`config.mk`:
```
export PLATFORM = ihp-sg13g2
export DESIGN_NAME = cpu_timer_flat
export DESIGN_NICKNAME = d
export VERILOG_FILES = /design/src/rtl/cpu_timer_pkg.sv /design/src/rtl/cpu_timer_if.sv /design/src/rtl/cpu_timer_prescaler.sv /design/src/rtl/cpu_timer.sv /design/src/flat_wrapper.sv
export SDC_FILE = /design/constraint.sdc
export NUM_CORES = 1
export LEC_CHECK = 0
export BUFFER_PORTS_ARGS = -buffer_cell sg13g2_buf_4
export CORE_MARGIN = 20
export CORE_UTILIZATION = 54
export CTS_CLUSTER_DIAMETER = 60
export DETAILED_ROUTE_END_ITERATION = 8
export PLACE_DENSITY_LB_ADDON = 0.08
export SYNTH_ARGS = -nofsm -noshare
export SYNTH_HDL_FRONTEND = slang
export SYNTH_HIERARCHICAL = 1
export SYNTH_SLANG_ARGS = --single-unit
```
`constraint.sdc`:
```
create_clock -name clock -period 2 [get_ports clock]
set_input_delay 0.4 -clock clock [delete_from_list [all_inputs] [get_ports clock]]
set_output_delay 0.4 -clock clock [all_outputs]
set_load 0.01 [all_outputs]
```
`src/rtl/cpu_timer_pkg.sv`:
```
// Shared definitions for the CPU timer peripheral: register offsets,
// CTRL/STATUS bit positions and the address window size used by the MMU.
package cpu_timer_pkg;

    localparam int TIMER_SIZE = 8;

    typedef enum logic [2:0] {
        TIMER_CTRL     = 3'd0,
        TIMER_PRESCALE = 3'd1,
        TIMER_COUNT    = 3'd2,
        TIMER_RELOAD   = 3'd3,
        TIMER_STATUS   = 3'd4,
        TIMER_FREE_LO  = 3'd5,
        TIMER_FREE_HI  = 3'd6,
        TIMER_RSVD     = 3'd7
    } timer_reg_e;

    localparam int CTRL_RUN_BIT       = 0;
    localparam int CTRL_AUTO_BIT      = 1;
    localparam int CTRL_IRQEN_BIT     = 2;
    localparam int STATUS_EXPIRED_BIT = 0;

endpackage

```
`src/rtl/cpu_timer_if.sv`:
```
// CPU data bus as seen by a memory-mapped peripheral: request side driven by
// the CPU/MMU, one-cycle acknowledge with registered read data from the slave.
interface memory_bus #(
    parameter int DATA_WIDTH = 16,
    parameter int ADDR_WIDTH = 16
) ();
    logic [ADDR_WIDTH-1:0] address;
    logic [DATA_WIDTH-1:0] data_in;
    logic                  write_enable;
    logic                  enable;
    logic [DATA_WIDTH-1:0] data_out;
    logic                  data_ready;

    modport master (
        output address, data_in, write_enable, enable,
        input  data_out, data_ready
    );

    modport slave (
        input  address, data_in, write_enable, enable,
        output data_out, data_ready
    );
endinterface

```
`src/rtl/cpu_timer_prescaler.sv`:
```
// Prescaler for the timer: counts 0..prescale while running and pulses tick
// in the cycle it wraps. Stopped or cleared, it sits at zero.
module cpu_timer_prescaler #(
    parameter int DATA_WIDTH = 16
) (
    input  logic                  clock,
    input  logic                  reset,
    input  logic                  run,
    input  logic                  clear,
    input  logic [DATA_WIDTH-1:0] prescale,
    output logic                  tick
);
    logic [DATA_WIDTH-1:0] cnt_q, cnt_d;

    assign tick = run && (cnt_q == prescale);

    // Next prescaler value: hold at zero when idle or cleared, wrap on tick
    always_comb begin
        cnt_d = cnt_q;
        if (!run || clear) begin
            cnt_d = '0;
        end else if (tick) begin
            cnt_d = '0;
        end else begin
            cnt_d = cnt_q + 1'b1;
        end
    end

    // Prescaler state register
    always_ff @(posedge clock) begin
        if (reset) begin
            cnt_q <= '0;
        end else begin
            cnt_q <= cnt_d;
        end
    end
endmodule

```
`src/rtl/cpu_timer.sv`:
```
// Memory-mapped timer: bus decode, register file, prescaled down-counter with
// auto-reload and sticky expiry, level interrupt and free-running cycle counter.
module cpu_timer
    import cpu_timer_pkg::*;
#(
    parameter int DATA_WIDTH = 16,
    parameter int ADDR_WIDTH = 16,
    parameter int FREE_WIDTH = 2 * DATA_WIDTH
) (
    input  logic     clock,
    input  logic     reset,
    memory_bus.slave bus,
    output logic     irq
);
    logic                  run_q, run_d, auto_q, auto_d, irqen_q, irqen_d;
    logic [DATA_WIDTH-1:0] prescale_q, prescale_d, count_q, count_d;
    logic [DATA_WIDTH-1:0] reload_q, reload_d, snap_q, snap_d;
    logic                  expired_q, expired_d, irq_q, irq_d;
    logic [FREE_WIDTH-1:0] free_q, free_d;
    logic                  ack_q, ack_d;
    logic [DATA_WIDTH-1:0] rdata_q, rdata_d, rd_mux;

    timer_reg_e offset;
    logic       accept, wr_en, rd_en, tick, expire;
    logic       unused_addr;

    // A new access is taken only when no acknowledge is outstanding, which
    // paces a held enable to one access every two cycles.
    assign accept      = bus.enable && !ack_q;
    assign wr_en       = accept && bus.write_enable;
    assign rd_en       = accept && !bus.write_enable;
    assign offset      = timer_reg_e'(bus.address[2:0]);
    assign unused_addr = ^bus.address[ADDR_WIDTH-1:3];
    assign expire      = tick && (count_q == '0);

    cpu_timer_prescaler #(.DATA_WIDTH(DATA_WIDTH)) u_prescaler (
        .clock    (clock),
        .reset    (reset),
        .run      (run_q),
        .clear    (wr_en && (offset == TIMER_PRESCALE)),
        .prescale (prescale_q),
        .tick     (tick)
    );

    // Read data mux; values are pre-write since registers update at accept
    always_comb begin
        rd_mux = '0;
        case (offset)
            TIMER_CTRL: begin
                rd_mux[CTRL_RUN_BIT]   = run_q;
                rd_mux[CTRL_AUTO_BIT]  = auto_q;
                rd_mux[CTRL_IRQEN_BIT] = irqen_q;
            end
            TIMER_PRESCALE: rd_mux = prescale_q;
            TIMER_COUNT:    rd_mux = count_q;
            TIMER_RELOAD:   rd_mux = reload_q;
            TIMER_STATUS:   rd_mux[STATUS_EXPIRED_BIT] = expired_q;
            TIMER_FREE_LO:  rd_mux = free_q[DATA_WIDTH-1:0];
            TIMER_FREE_HI:  rd_mux = snap_q;
            default:        rd_mux = '0;
        endcase
    end

    // Next-state for registers: hardware timer updates first, bus writes
    // layered on top so they win, and expiry set applied last over W1C.
    always_comb begin
        run_d      = run_q;
        auto_d     = auto_q;
        irqen_d    = irqen_q;
        prescale_d = prescale_q;
        count_d    = count_q;
        reload_d   = reload_q;
        expired_d  = expired_q;
        snap_d     = snap_q;

        if (tick) begin
            if (!expire) begin
                count_d = count_q - 1'b1;
            end else if (auto_q) begin
                count_d = reload_q;
            end else begin
                run_d = 1'b0;
            end
        end

        if (wr_en) begin
            case (offset)
                TIMER_CTRL: begin
                    run_d   = bus.data_in[CTRL_RUN_BIT];
                    auto_d  = bus.data_in[CTRL_AUTO_BIT];
                    irqen_d = bus.data_in[CTRL_IRQEN_BIT];
                end
                TIMER_PRESCALE: prescale_d = bus.data_in;
                TIMER_COUNT:    count_d    = bus.data_in;
                TIMER_RELOAD:   reload_d   = bus.data_in;
                TIMER_STATUS: begin
                    if (bus.data_in[STATUS_EXPIRED_BIT]) begin
                        expired_d = 1'b0;
                    end
                end
                default: ;
            endcase
        end

        if (expire) begin
            expired_d = 1'b1;
        end

        if (rd_en && (offset == TIMER_FREE_LO)) begin
            snap_d = free_q[FREE_WIDTH-1:DATA_WIDTH];
        end
    end

    // Bus response, interrupt level and free counter next-state
    always_comb begin
        ack_d   = accept;
        rdata_d = rd_en ? rd_mux : '0;
        irq_d   = expired_q && irqen_q;
        free_d  = free_q + 1'b1;
    end

    // State registers; reset drops any pending acknowledge
    always_ff @(posedge clock) begin
        if (reset) begin
            run_q      <= 1'b0;
            auto_q     <= 1'b0;
            irqen_q    <= 1'b0;
            prescale_q <= '0;
            count_q    <= '0;
            reload_q   <= '0;
            expired_q  <= 1'b0;
            snap_q     <= '0;
            free_q     <= '0;
            ack_q      <= 1'b0;
            rdata_q    <= '0;
            irq_q      <= 1'b0;
        end else begin
            run_q      <= run_d;
            auto_q     <= auto_d;
            irqen_q    <= irqen_d;
            prescale_q <= prescale_d;
            count_q    <= count_d;
            reload_q   <= reload_d;
            expired_q  <= expired_d;
            snap_q     <= snap_d;
            free_q     <= free_d;
            ack_q      <= ack_d;
            rdata_q    <= rdata_d;
            irq_q      <= irq_d;
        end
    end

    assign bus.data_out   = rdata_q;
    assign bus.data_ready = ack_q;
    assign irq            = irq_q;
endmodule

```
`src/flat_wrapper.sv`:
```
// flat-port wrapper written by rule: the top's interface ports become plain ports
module cpu_timer_flat import cpu_timer_pkg::*;
#(
    parameter int DATA_WIDTH = 16,
    parameter int ADDR_WIDTH = 16,
    parameter int FREE_WIDTH = 2 * DATA_WIDTH
)
  (clock, reset, irq, bus_address, bus_data_in, bus_write_enable, bus_enable, bus_data_out, bus_data_ready);
  memory_bus #(.DATA_WIDTH(DATA_WIDTH), .ADDR_WIDTH(ADDR_WIDTH)) bus_i ();
  input  logic clock;
  input  logic reset;
  output logic irq;
  input wire logic [$bits(bus_i.address)-1:0] bus_address;
  input wire logic [$bits(bus_i.data_in)-1:0] bus_data_in;
  input wire logic [$bits(bus_i.write_enable)-1:0] bus_write_enable;
  input wire logic [$bits(bus_i.enable)-1:0] bus_enable;
  output wire logic [$bits(bus_i.data_out)-1:0] bus_data_out;
  output wire logic [$bits(bus_i.data_ready)-1:0] bus_data_ready;
  assign bus_i.address = bus_address;
  assign bus_i.data_in = bus_data_in;
  assign bus_i.write_enable = bus_write_enable;
  assign bus_i.enable = bus_enable;
  assign bus_data_out = bus_i.data_out;
  assign bus_data_ready = bus_i.data_ready;
  cpu_timer #(.DATA_WIDTH(DATA_WIDTH), .ADDR_WIDTH(ADDR_WIDTH), .FREE_WIDTH(FREE_WIDTH)) u_core (.clock(clock), .reset(reset), .bus(bus_i), .irq(irq));
endmodule
```
Word level (Yosys, flattened, before mapping)
Index checks and enable logic that the tools add are counted.

Register bits: 134. Input port bits: 36. Output and inout bits: 18. Logic and storage cells: 64.

$add $sub $neg: 3. Equality and inequality tests: 7. Multiplexer cells: 17. Bitwise operators: 1. Reduce and logical (&&, ||, !) cells: 23.

Operators with widths (number): $mux 16 (5); $pmux 13 s5 (1); $add 32x1->32 const B (1); $add 16x1->16 const B (1); $eq 16x16->1 (1); $logic_not 16->1 (1); $sub 16x1->16 const B (1); $pmux 2 s6 (1); $eq 3x3->1 const B (3); $mux 1 (9); $logic_and 1x1->1 (8); $pmux 1 s7 (1); $eq 3x2->1 const B (2); $reduce_and 2->1 (3); $reduce_bool 2->1 (3); $eq 3x1->1 const B (1); $logic_not 1->1 (3); $logic_not 3->1 (1); $reduce_and 3->1 (1); $reduce_or 3->1 (1); $reduce_or 2->1 (1); $logic_or 1x1->1 (1); $not 1->1 (1).

Longest topological paths before layout
Gate-level depths: netlist (run 1).

Depth after elaboration: 7. Depth in mapped cells: 12. Mapped depth without buffers: 10.

By module
Netlist (run 1), hierarchy kept.

By module, submodules not included: cpu_timer (instances 1, cells each 676, area each 10992.2 um2, seq. area each 5780.7 um2); cpu_timer_prescaler (instances 1, cells each 94, area each 1703.7 um2, seq. area each 783.8 um2).

Worst setup path before layout (run 1)
Ideal clock, no wire load.

Path type: flip-flop to flip-flop. Start point: register u_core.u_prescaler.cnt_q[10]. End point: register u_core.count_q[4]. Library setup time: 124 ps. Arrival: 1985 ps. Required time: 1876 ps. Slack: -109 ps. Cell stages (with the launch flop): 13. Buffers on the path: 2. Clock period less this slack: 2109 ps. Cells stage by stage: dfrbpq_1 xor2_1 nor4_1 nand4_1 nor4_2 buf_8 nor2b_1 nand3b_1 buf_1 or4_1 o21ai_1 nor2_1 a21oi_1.

Cells in the longest elaborated chain, start to end: 7.

Ends and longest elaborated chain: from (decl) (line cpu_timer_prescaler.sv:13) `logic [DATA_WIDTH-1:0] cnt_q, cnt_d;`; from (signal assigned) (line cpu_timer_prescaler.sv:34) `cnt_q <= cnt_d;`; $eq 16x16->1 * (line cpu_timer_prescaler.sv:15) `assign tick = run && (cnt_q == prescale);`; $logic_and 1x1->1 * (line cpu_timer_prescaler.sv:15); net u_core.tick (line cpu_timer.sv:24) `logic accept, wr_en, rd_en, tick, expire;`; $logic_and 1x1->1 (line cpu_timer.sv:34) `assign expire = tick && (count_q == '0);`; $mux 16 (line cpu_timer.sv:77) `if (!expire) begin`; $mux 16 * (line cpu_timer.sv:76) `if (tick) begin`; $mux 16 (line cpu_timer.sv:87) `case (offset)`; $mux 16 * (line cpu_timer.sv:86) `if (wr_en) begin`; to (signal assigned) (line cpu_timer.sv:142) `count_q <= count_d;`; to (decl) (line cpu_timer.sv:16) `logic [DATA_WIDTH-1:0] prescale_q, prescale_d, count_q, count_d;`.

Mark *: on every way through the listed nets, which the timed path passes. The rest lies on a longest branch. A chain may end at the register's enable or synchronous reset.

Worst setup path in the final report (run 1)
Start point: register u_core.u_prescaler.cnt_q[2]. End point: register u_core.count_q[5].

Same word-level chain as after synthesis.

==> impl_metrics.json, run 1 <==
{
  "fin_worst_skew_ns": 0.00735,
  "synth_cell_type_count": 32,
  "r2r-end": "u_core/count_q[5]$_SDFF_PP0_",
  "cp_num_buf_inv": 4,
  "cts_root_buffer": "buf_8",
  "cpMostUsedCell": "buf_1",
  "vdd_ir_drop_max_v": 0.0281,
  "grt_max_degree": 17,
  "fillers": 1036,
  "slew_violations": 0,
  "die_y_um": 193,
  "status": "finished, violations left",
  "yosysTopAreaCell": "dfrbpq_1",
  "slowest_delay_ns": 0.20,
  "syn_area_um2": 12700,
  "ys_seq_area_frac": 0.517,
  "cp_data_arrival_time_ns": 2.17,
  "failed_checks": "fanout limit",
  "pwr-share-comb": 0.032,
  "track_usage": 0.0941,
  "fmax_mhz": 520,
  "stdcell_count": 1009,
  "dpl_worst_slack_ns": 0.0501,
  "io_buffers": 40,
  "switching_share": 0.156,
  "clk_latency_ns": 0.37,
  "power.density_nw_per_um2": 458,
  "firstDrtPassIters": 4,
  "dieWidth_um": 193,
  "ant_nets": 0,
  "drv_fanout": 1,
  "num_tap_cells": 0,
  "r2r_slack_ns": 0.08,
  "final_nets": 1041,
  "drt-wirelength-per-cell_um": 25.1,
  "avgViaCountPerCell": 5.95,
  "path_depth": 14,
  "cts.htree.levels": 5,
  "max-slew-margin-rel": 0.856,
  "cp_data_required_time_ns": 2.25,
  "dr_wl_metal4_mm": 1.47,
  "synth-seq-cells": 134,
  "clock_path_buffers": 3,
  "core_area_um2": 22600,
  "design_area_um2": 15800,
  "critPathTopFamily": "simple AND/OR/NAND/NOR gates",
  "drive_above_1_share": 0.104,
  "ys_warn_count": 5,
  "seq_power_share": 0.508,
  "wirelength_mm": 25.3,
  "worstPathMaxFanout": 5,
  "synth_top_area_share": 0.517,
  "drv_cap": 0,
  "area_growth_pct": 24.7,
  "dp_hpwl_mm": 19.8,
  "path_cells": "xor2_1 -> nor4_2 -> nand4_1 -> nor4_2 -> nor2b_2 -> buf_1 -> buf_1 -> buf_1 -> buf_1 -> nand3_1 -> a21oi_1 -> o21ai_1 -> a22oi_1 -> nor2_1",
  "cts_buffers": 49,
  "cts_tree": "built",
  "reg2reg_from": "u_core/u_prescaler/cnt_q[2]$_SDFF_PP0_",
  "final_common_cell": "tiehi",
  "cts.sinks": 134,
  "pwr-share-clk": 0.461,
  "diodes": 0,
  "fin_crit_ns": 1.92,
  "p_int_mw": 6.12,
  "ys_top_cells_by_area": "dfrbpq_1, nand2_1, a21oi_1",
  "antenna_found_initial": 0,
  "place_area_um2": 14200,
  "first_iter_violations": 435,
  "power_mw": 7.26,
  "crit_type": "reg2reg",
  "reg2regPathDepth": 14,
  "cp-start-kind": "register",
  "rows": 39,
  "wl_metal2_mm": 13.4,
  "netlist_instances": 770,
  "die_area_um2": 37400,
  "worst_slew_pin_slew_ns": 0.360,
  "pin_count": 54,
  "cp-startpoint": "u_core/u_prescaler/cnt_q[2]$_SDFF_PP0_",
  "drc_errors": 0,
  "synthFlopType": "dfrbpq_1",
  "p_switching_mw": 1.13,
  "setup-tns-final_ns": 0,
  "metal3_length_mm": 10.3,
  "placedCellCount": 948,
  "grt_pass1_vias": 5879,
  "grt_pass1_wl_mm": 39.6,
  "finalHoldViolCount": 0,
  "num_vias": 6003,
  "start_util": 0.562,
  "layout_setup_ws_ns": 0.0767,
  "path_clk_slew_ns": 0.03,
  "final_cell_mix": "tiehi, dfrbpq_1, nand2_1",
  "gp_congestion": 0.480,
  "fin_crit_sh": 0.962,
  "hold_path_class": "in2reg",
  "finalSetupViolations": 0,
  "crit_slowest_cell": "dfrbpq_2",
  "syn_area_per_cell_um2": 16.5,
  "cellLeakagePower_nw": 518,
  "worstSetupEndpointType": "register",
  "grt_overflow": 0,
  "crit_end": "u_core/count_q[5]$_SDFF_PP0_"
}
==> power by group through the flow <==
stage                     logic, mW  clock network [mW]  registers [mW]
after floorplan               0.151                   0            3.70
after global placement        0.215                   0            3.71
after detailed placement      0.218                   0            3.71
after CTS                     0.220                3.38            3.68
after global routing          0.253                3.53            3.68
final                         0.229                3.35            3.68
==> state kept, by name, indices dropped and copies added (netlist names) <==
name                      count
u_core/free_q                32
u_core/bus.data_out          16
u_core/count_q               16
u_core/prescale_q            16
u_core/reload_q              16
u_core/snap_q                16
u_core/u_prescaler/cnt_q     16
u_core/auto_q                 1
u_core/bus.data_ready         1
u_core/expired_q              1
u_core/irq                    1
u_core/irqen_q                1
u_core/run_q                  1
==> per-layer routing <==
metal | vias up | part of all wire | track usage
Metal2 | 2648 | 0.53 | 0.251
Metal3 | 255 | 0.41 | 0.137
Metal4 | 13 | 0.058 | 0.00204
Metal5 | - | 0.0037 | 0
Metal1 | 3087 | - | -
==> synthesized netlist by cell type (6+ instances only) <==
cell,count
a21oi_1,91
a22oi_1,33
and2_1,12
and3_1,7
buf_1,39
buf_2,12
dfrbpq_1,134
inv_1,16
mux2_1,18
nand2_1,127
nand2b_1,8
nand3_1,20
nand4_1,15
nor2_1,62
nor2b_1,11
nor3_1,30
nor4_1,9
o21ai_1,24
or4_1,6
xnor2_1,34
xor2_1,30
==> worst min path at each step <==
stage / from / to / slack (ns) / depth (start not counted)
final: reset / u_core/reload_q[4]$_SDFFE_PP0P_ / 0.21 / 2
after global routing: bus_enable / u_core/bus.data_ready$_SDFF_PP0_ / 0.20 / 3
after floorplan: u_core/expired_q$_SDFFE_PP0P_ / u_core/irq$_SDFF_PP0_ / 0.27 / 1
after detailed placement: u_core/expired_q$_SDFFE_PP0P_ / u_core/irq$_SDFF_PP0_ / 0.29 / 1
after global placement: u_core/expired_q$_SDFFE_PP0P_ / u_core/irq$_SDFF_PP0_ / 0.28 / 1
after CTS: bus_enable / u_core/bus.data_ready$_SDFF_PP0_ / 0.19 / 3
==> what timing repair did <==
| item | 4_1_cts | 5_1_grt |
|---|---|---|
| gates resized for setup | 0 | 10 |
| hold buffers | 0 | 0 |
| setup endpoints to repair | 0 | 10 |
| setup buffers | 0 | 6 |
==> stage by stage <==
stage	utilization	hold slack [ns]
global placement	0.629	0.281
CTS	0.697	0.187
floorplan	-	0.271
finish	0.701	0.209
detailed placement	0.629	0.291
global route	0.701	0.200
==> kinds of logic after synthesis <==
| logic type | count (synthesis) | share of synthesized area |
|---|---|---|
| AOI/OAI and AO/OA | 150 | 0.113 |
| DFF | 134 | 0.517 |
| xor gates and xnor gates | 64 | 0.0732 |
| muxes | 18 | 0.0257 |
| and+or+nand+nor | 330 | 0.225 |
| other | 2 | 0.00114 |
| buffers and inverters | 72 | 0.0456 |
==> area by class of cell <==
type	count	area [um^2]	share of cell area
repair buffers	108	1080	0.0681
flip-flops and latches	134	6570	0.415
clock inverters	6	32.7	0.00206
clock buffers	49	1500	0.0950
tie cells	134	973	0.0614
multi-input cells	562	5590	0.353
inverters	16	87.1	0.00550
Power figures use the tool's default switching activity.
==> run 2: changes to the inputs <==
PLACE_DENSITY = 0.8   (was not set)
PLACE_DENSITY_LB_ADDON = not set   (was 0.08)
==> run 2 against run 1 <==
Compared with the run above:
- the flow still finishes with violations (fanout limit)
- power is 0.18% higher
- combinational power hardly changed
- clock power about the same
- critical path depth fell by 2
- core utilization down 0.14 points
- sequential share of layout area rose by 0.063 points
- clock skew down 0.00063 ns
- die area did not move
- clock-buffer cell count unchanged
==> impl_metrics.json, run 2 (same netlist as run 1, synthesis figures left out) <==
{
  "status": "finished, violations left",
  "failed_checks": "fanout limit",
  "pin_count": 54,
  "num_tap_cells": 0,
  "io_buffers": 40,
  "firstDrtPassIters": 5,
  "stdcell_count": 1006,
  "drc_errors": 0,
  "avgViaCountPerCell": 5.93,
  "fin_crit_sh": 0.939,
  "cts.sinks": 134,
  "wl_metal2_mm": 12.4,
  "start_util": 0.562,
  "worstSetupEndpointType": "register",
  "path_cells": "xor2_1 -> nor4_2 -> nand4_1 -> nor4_2 -> nor2b_2 -> nand3b_1 -> buf_4 -> or2_1 -> buf_4 -> or4_1 -> nand3_1 -> nor2b_1",
  "antenna_found_initial": 0,
  "cp-start-kind": "register",
  "rsz0062_at_grt": "false",
  "cts_buffers": 49,
  "critPathTopFamily": "simple AND/OR/NAND/NOR gates",
  "clk_latency_ns": 0.37,
  "fin_crit_ns": 1.88,
  "clock_path_buffers": 3,
  "metal3_length_mm": 11.1,
  "vdd_ir_drop_max_v": 0.00854,
  "max-slew-margin-rel": 0.838,
  "grt_max_degree": 17,
  "p_int_mw": 6.12,
  "finalSetupViolations": 0,
  "die_area_um2": 37400,
  "dr_wl_metal4_mm": 1.40,
  "cp_num_buf_inv": 2,
  "cp_data_arrival_time_ns": 2.13,
  "cts_tree": "built",
  "pwr-share-comb": 0.031,
  "switching_share": 0.158,
  "track_usage": 0.0914,
  "grt_overflow": 0,
  "final_cell_mix": "tiehi, dfrbpq_1, nand2_1",
  "drt-wirelength-per-cell_um": 24.7,
  "grt_pass1_wl_mm": 38.9,
  "core_area_um2": 22600,
  "cp_data_required_time_ns": 2.25,
  "p_switching_mw": 1.15,
  "path_clk_slew_ns": 0.02,
  "wirelength_mm": 24.9,
  "setup-tns-final_ns": 0,
  "grt_pass1_vias": 6050,
  "largest_reg_flops": 32,
  "cts_root_buffer": "buf_8",
  "crit_slowest_cell": "dfrbpq_1",
  "placedCellCount": 949,
  "cts.htree.levels": 5,
  "worst_slew_pin_slew_ns": 0.407,
  "hold_path_class": "in2reg",
  "gp_congestion": 0.535,
  "worstPathMaxFanout": 7,
  "fin_worst_skew_ns": 0.00671,
  "hold_slack_ns": 0.190,
  "r2r_slack_ns": 0.12,
  "num_vias": 5961,
  "dp_hpwl_mm": 18.5,
  "drive_above_1_share": 0.102,
  "pwr-share-clk": 0.462,
  "dieWidth_um": 193,
  "drv_cap": 0,
  "power.density_nw_per_um2": 460,
  "crit_type": "reg2reg",
  "first_iter_violations": 462,
  "rows": 39,
  "cellLeakagePower_nw": 523,
  "finalHoldViolCount": 0,
  "final_common_cell": "tiehi",
  "final_nets": 1038,
  "drv_fanout": 1,
  "seq_power_share": 0.507,
  "ant_nets": 0,
  "regMostFlops": "u_core/free_q",
  "die_y_um": 193,
  "area_growth_pct": 24.4,
  "slew_violations": 0,
  "fmax_mhz": 532,
  "power_mw": 7.27,
  "diodes": 0,
  "slowest_delay_ns": 0.21
}
==> run 2: power groups by stage <==
stage                     Combinational [mW]  Sequential, mW  Clock (mW)
final                                  0.228            3.68        3.36
after global routing                   0.251            3.68        3.52
after CTS                              0.219            3.68        3.39
after detailed placement               0.216            3.71           0
after global placement                 0.214            3.71           0
after floorplan                        0.151            3.70           0
==> run 2: layout make-up <==
cell class                 count  area [um^2]
multi-input combinational    562         5560
tie                          134          973
timing repair buffer         105         1070
sequential                   134         6570
fill                        1034         6770
inverter                      16         87.1
clock inverter                 6         32.7
clock buffer                  49         1500
==> run 2: routing by layer <==
| metal | part of all wire | global-route usage | vias to the layer above |
|---|---|---|---|
| Metal5 | 0.0016 | 0 | - |
| Metal4 | 0.056 | 0.00601 | 12 |
| Metal3 | 0.45 | 0.145 | 201 |
| Metal2 | 0.50 | 0.224 | 2667 |
| Metal1 | - | - | 3081 |
==> run 2: metrics by stage <==
stage          utilization  area, um^2  setup slack [ns]
3_5_place_dp         0.629       14200            0.0652
2_1_floorplan            -       13700            0.0201
6_report             0.700       15800             0.121
4_1_cts              0.698       15700            0.0448
5_1_grt              0.700       15800           0.00823
3_3_place_gp         0.629       14200             0.113
==> run 2: final timing paths <==
check	to	cells past startpoint	startpoint
max	u_core/count_q[14]$_SDFF_PP0_	12	u_core/prescale_q[4]$_SDFFE_PP0P_
min	u_core/expired_q$_SDFFE_PP0P_	2	reset
max reg2reg	u_core/count_q[14]$_SDFF_PP0_	12	u_core/prescale_q[4]$_SDFFE_PP0P_
min reg2reg	u_core/irq$_SDFF_PP0_	1	u_core/expired_q$_SDFFE_PP0P_
==> run 2: repair_timing <==
item	4_1_cts	5_1_grt
setup buffers	0	2
gates resized for setup	0	6
endpoints found under the setup margin	0	13
hold buffers	0	0
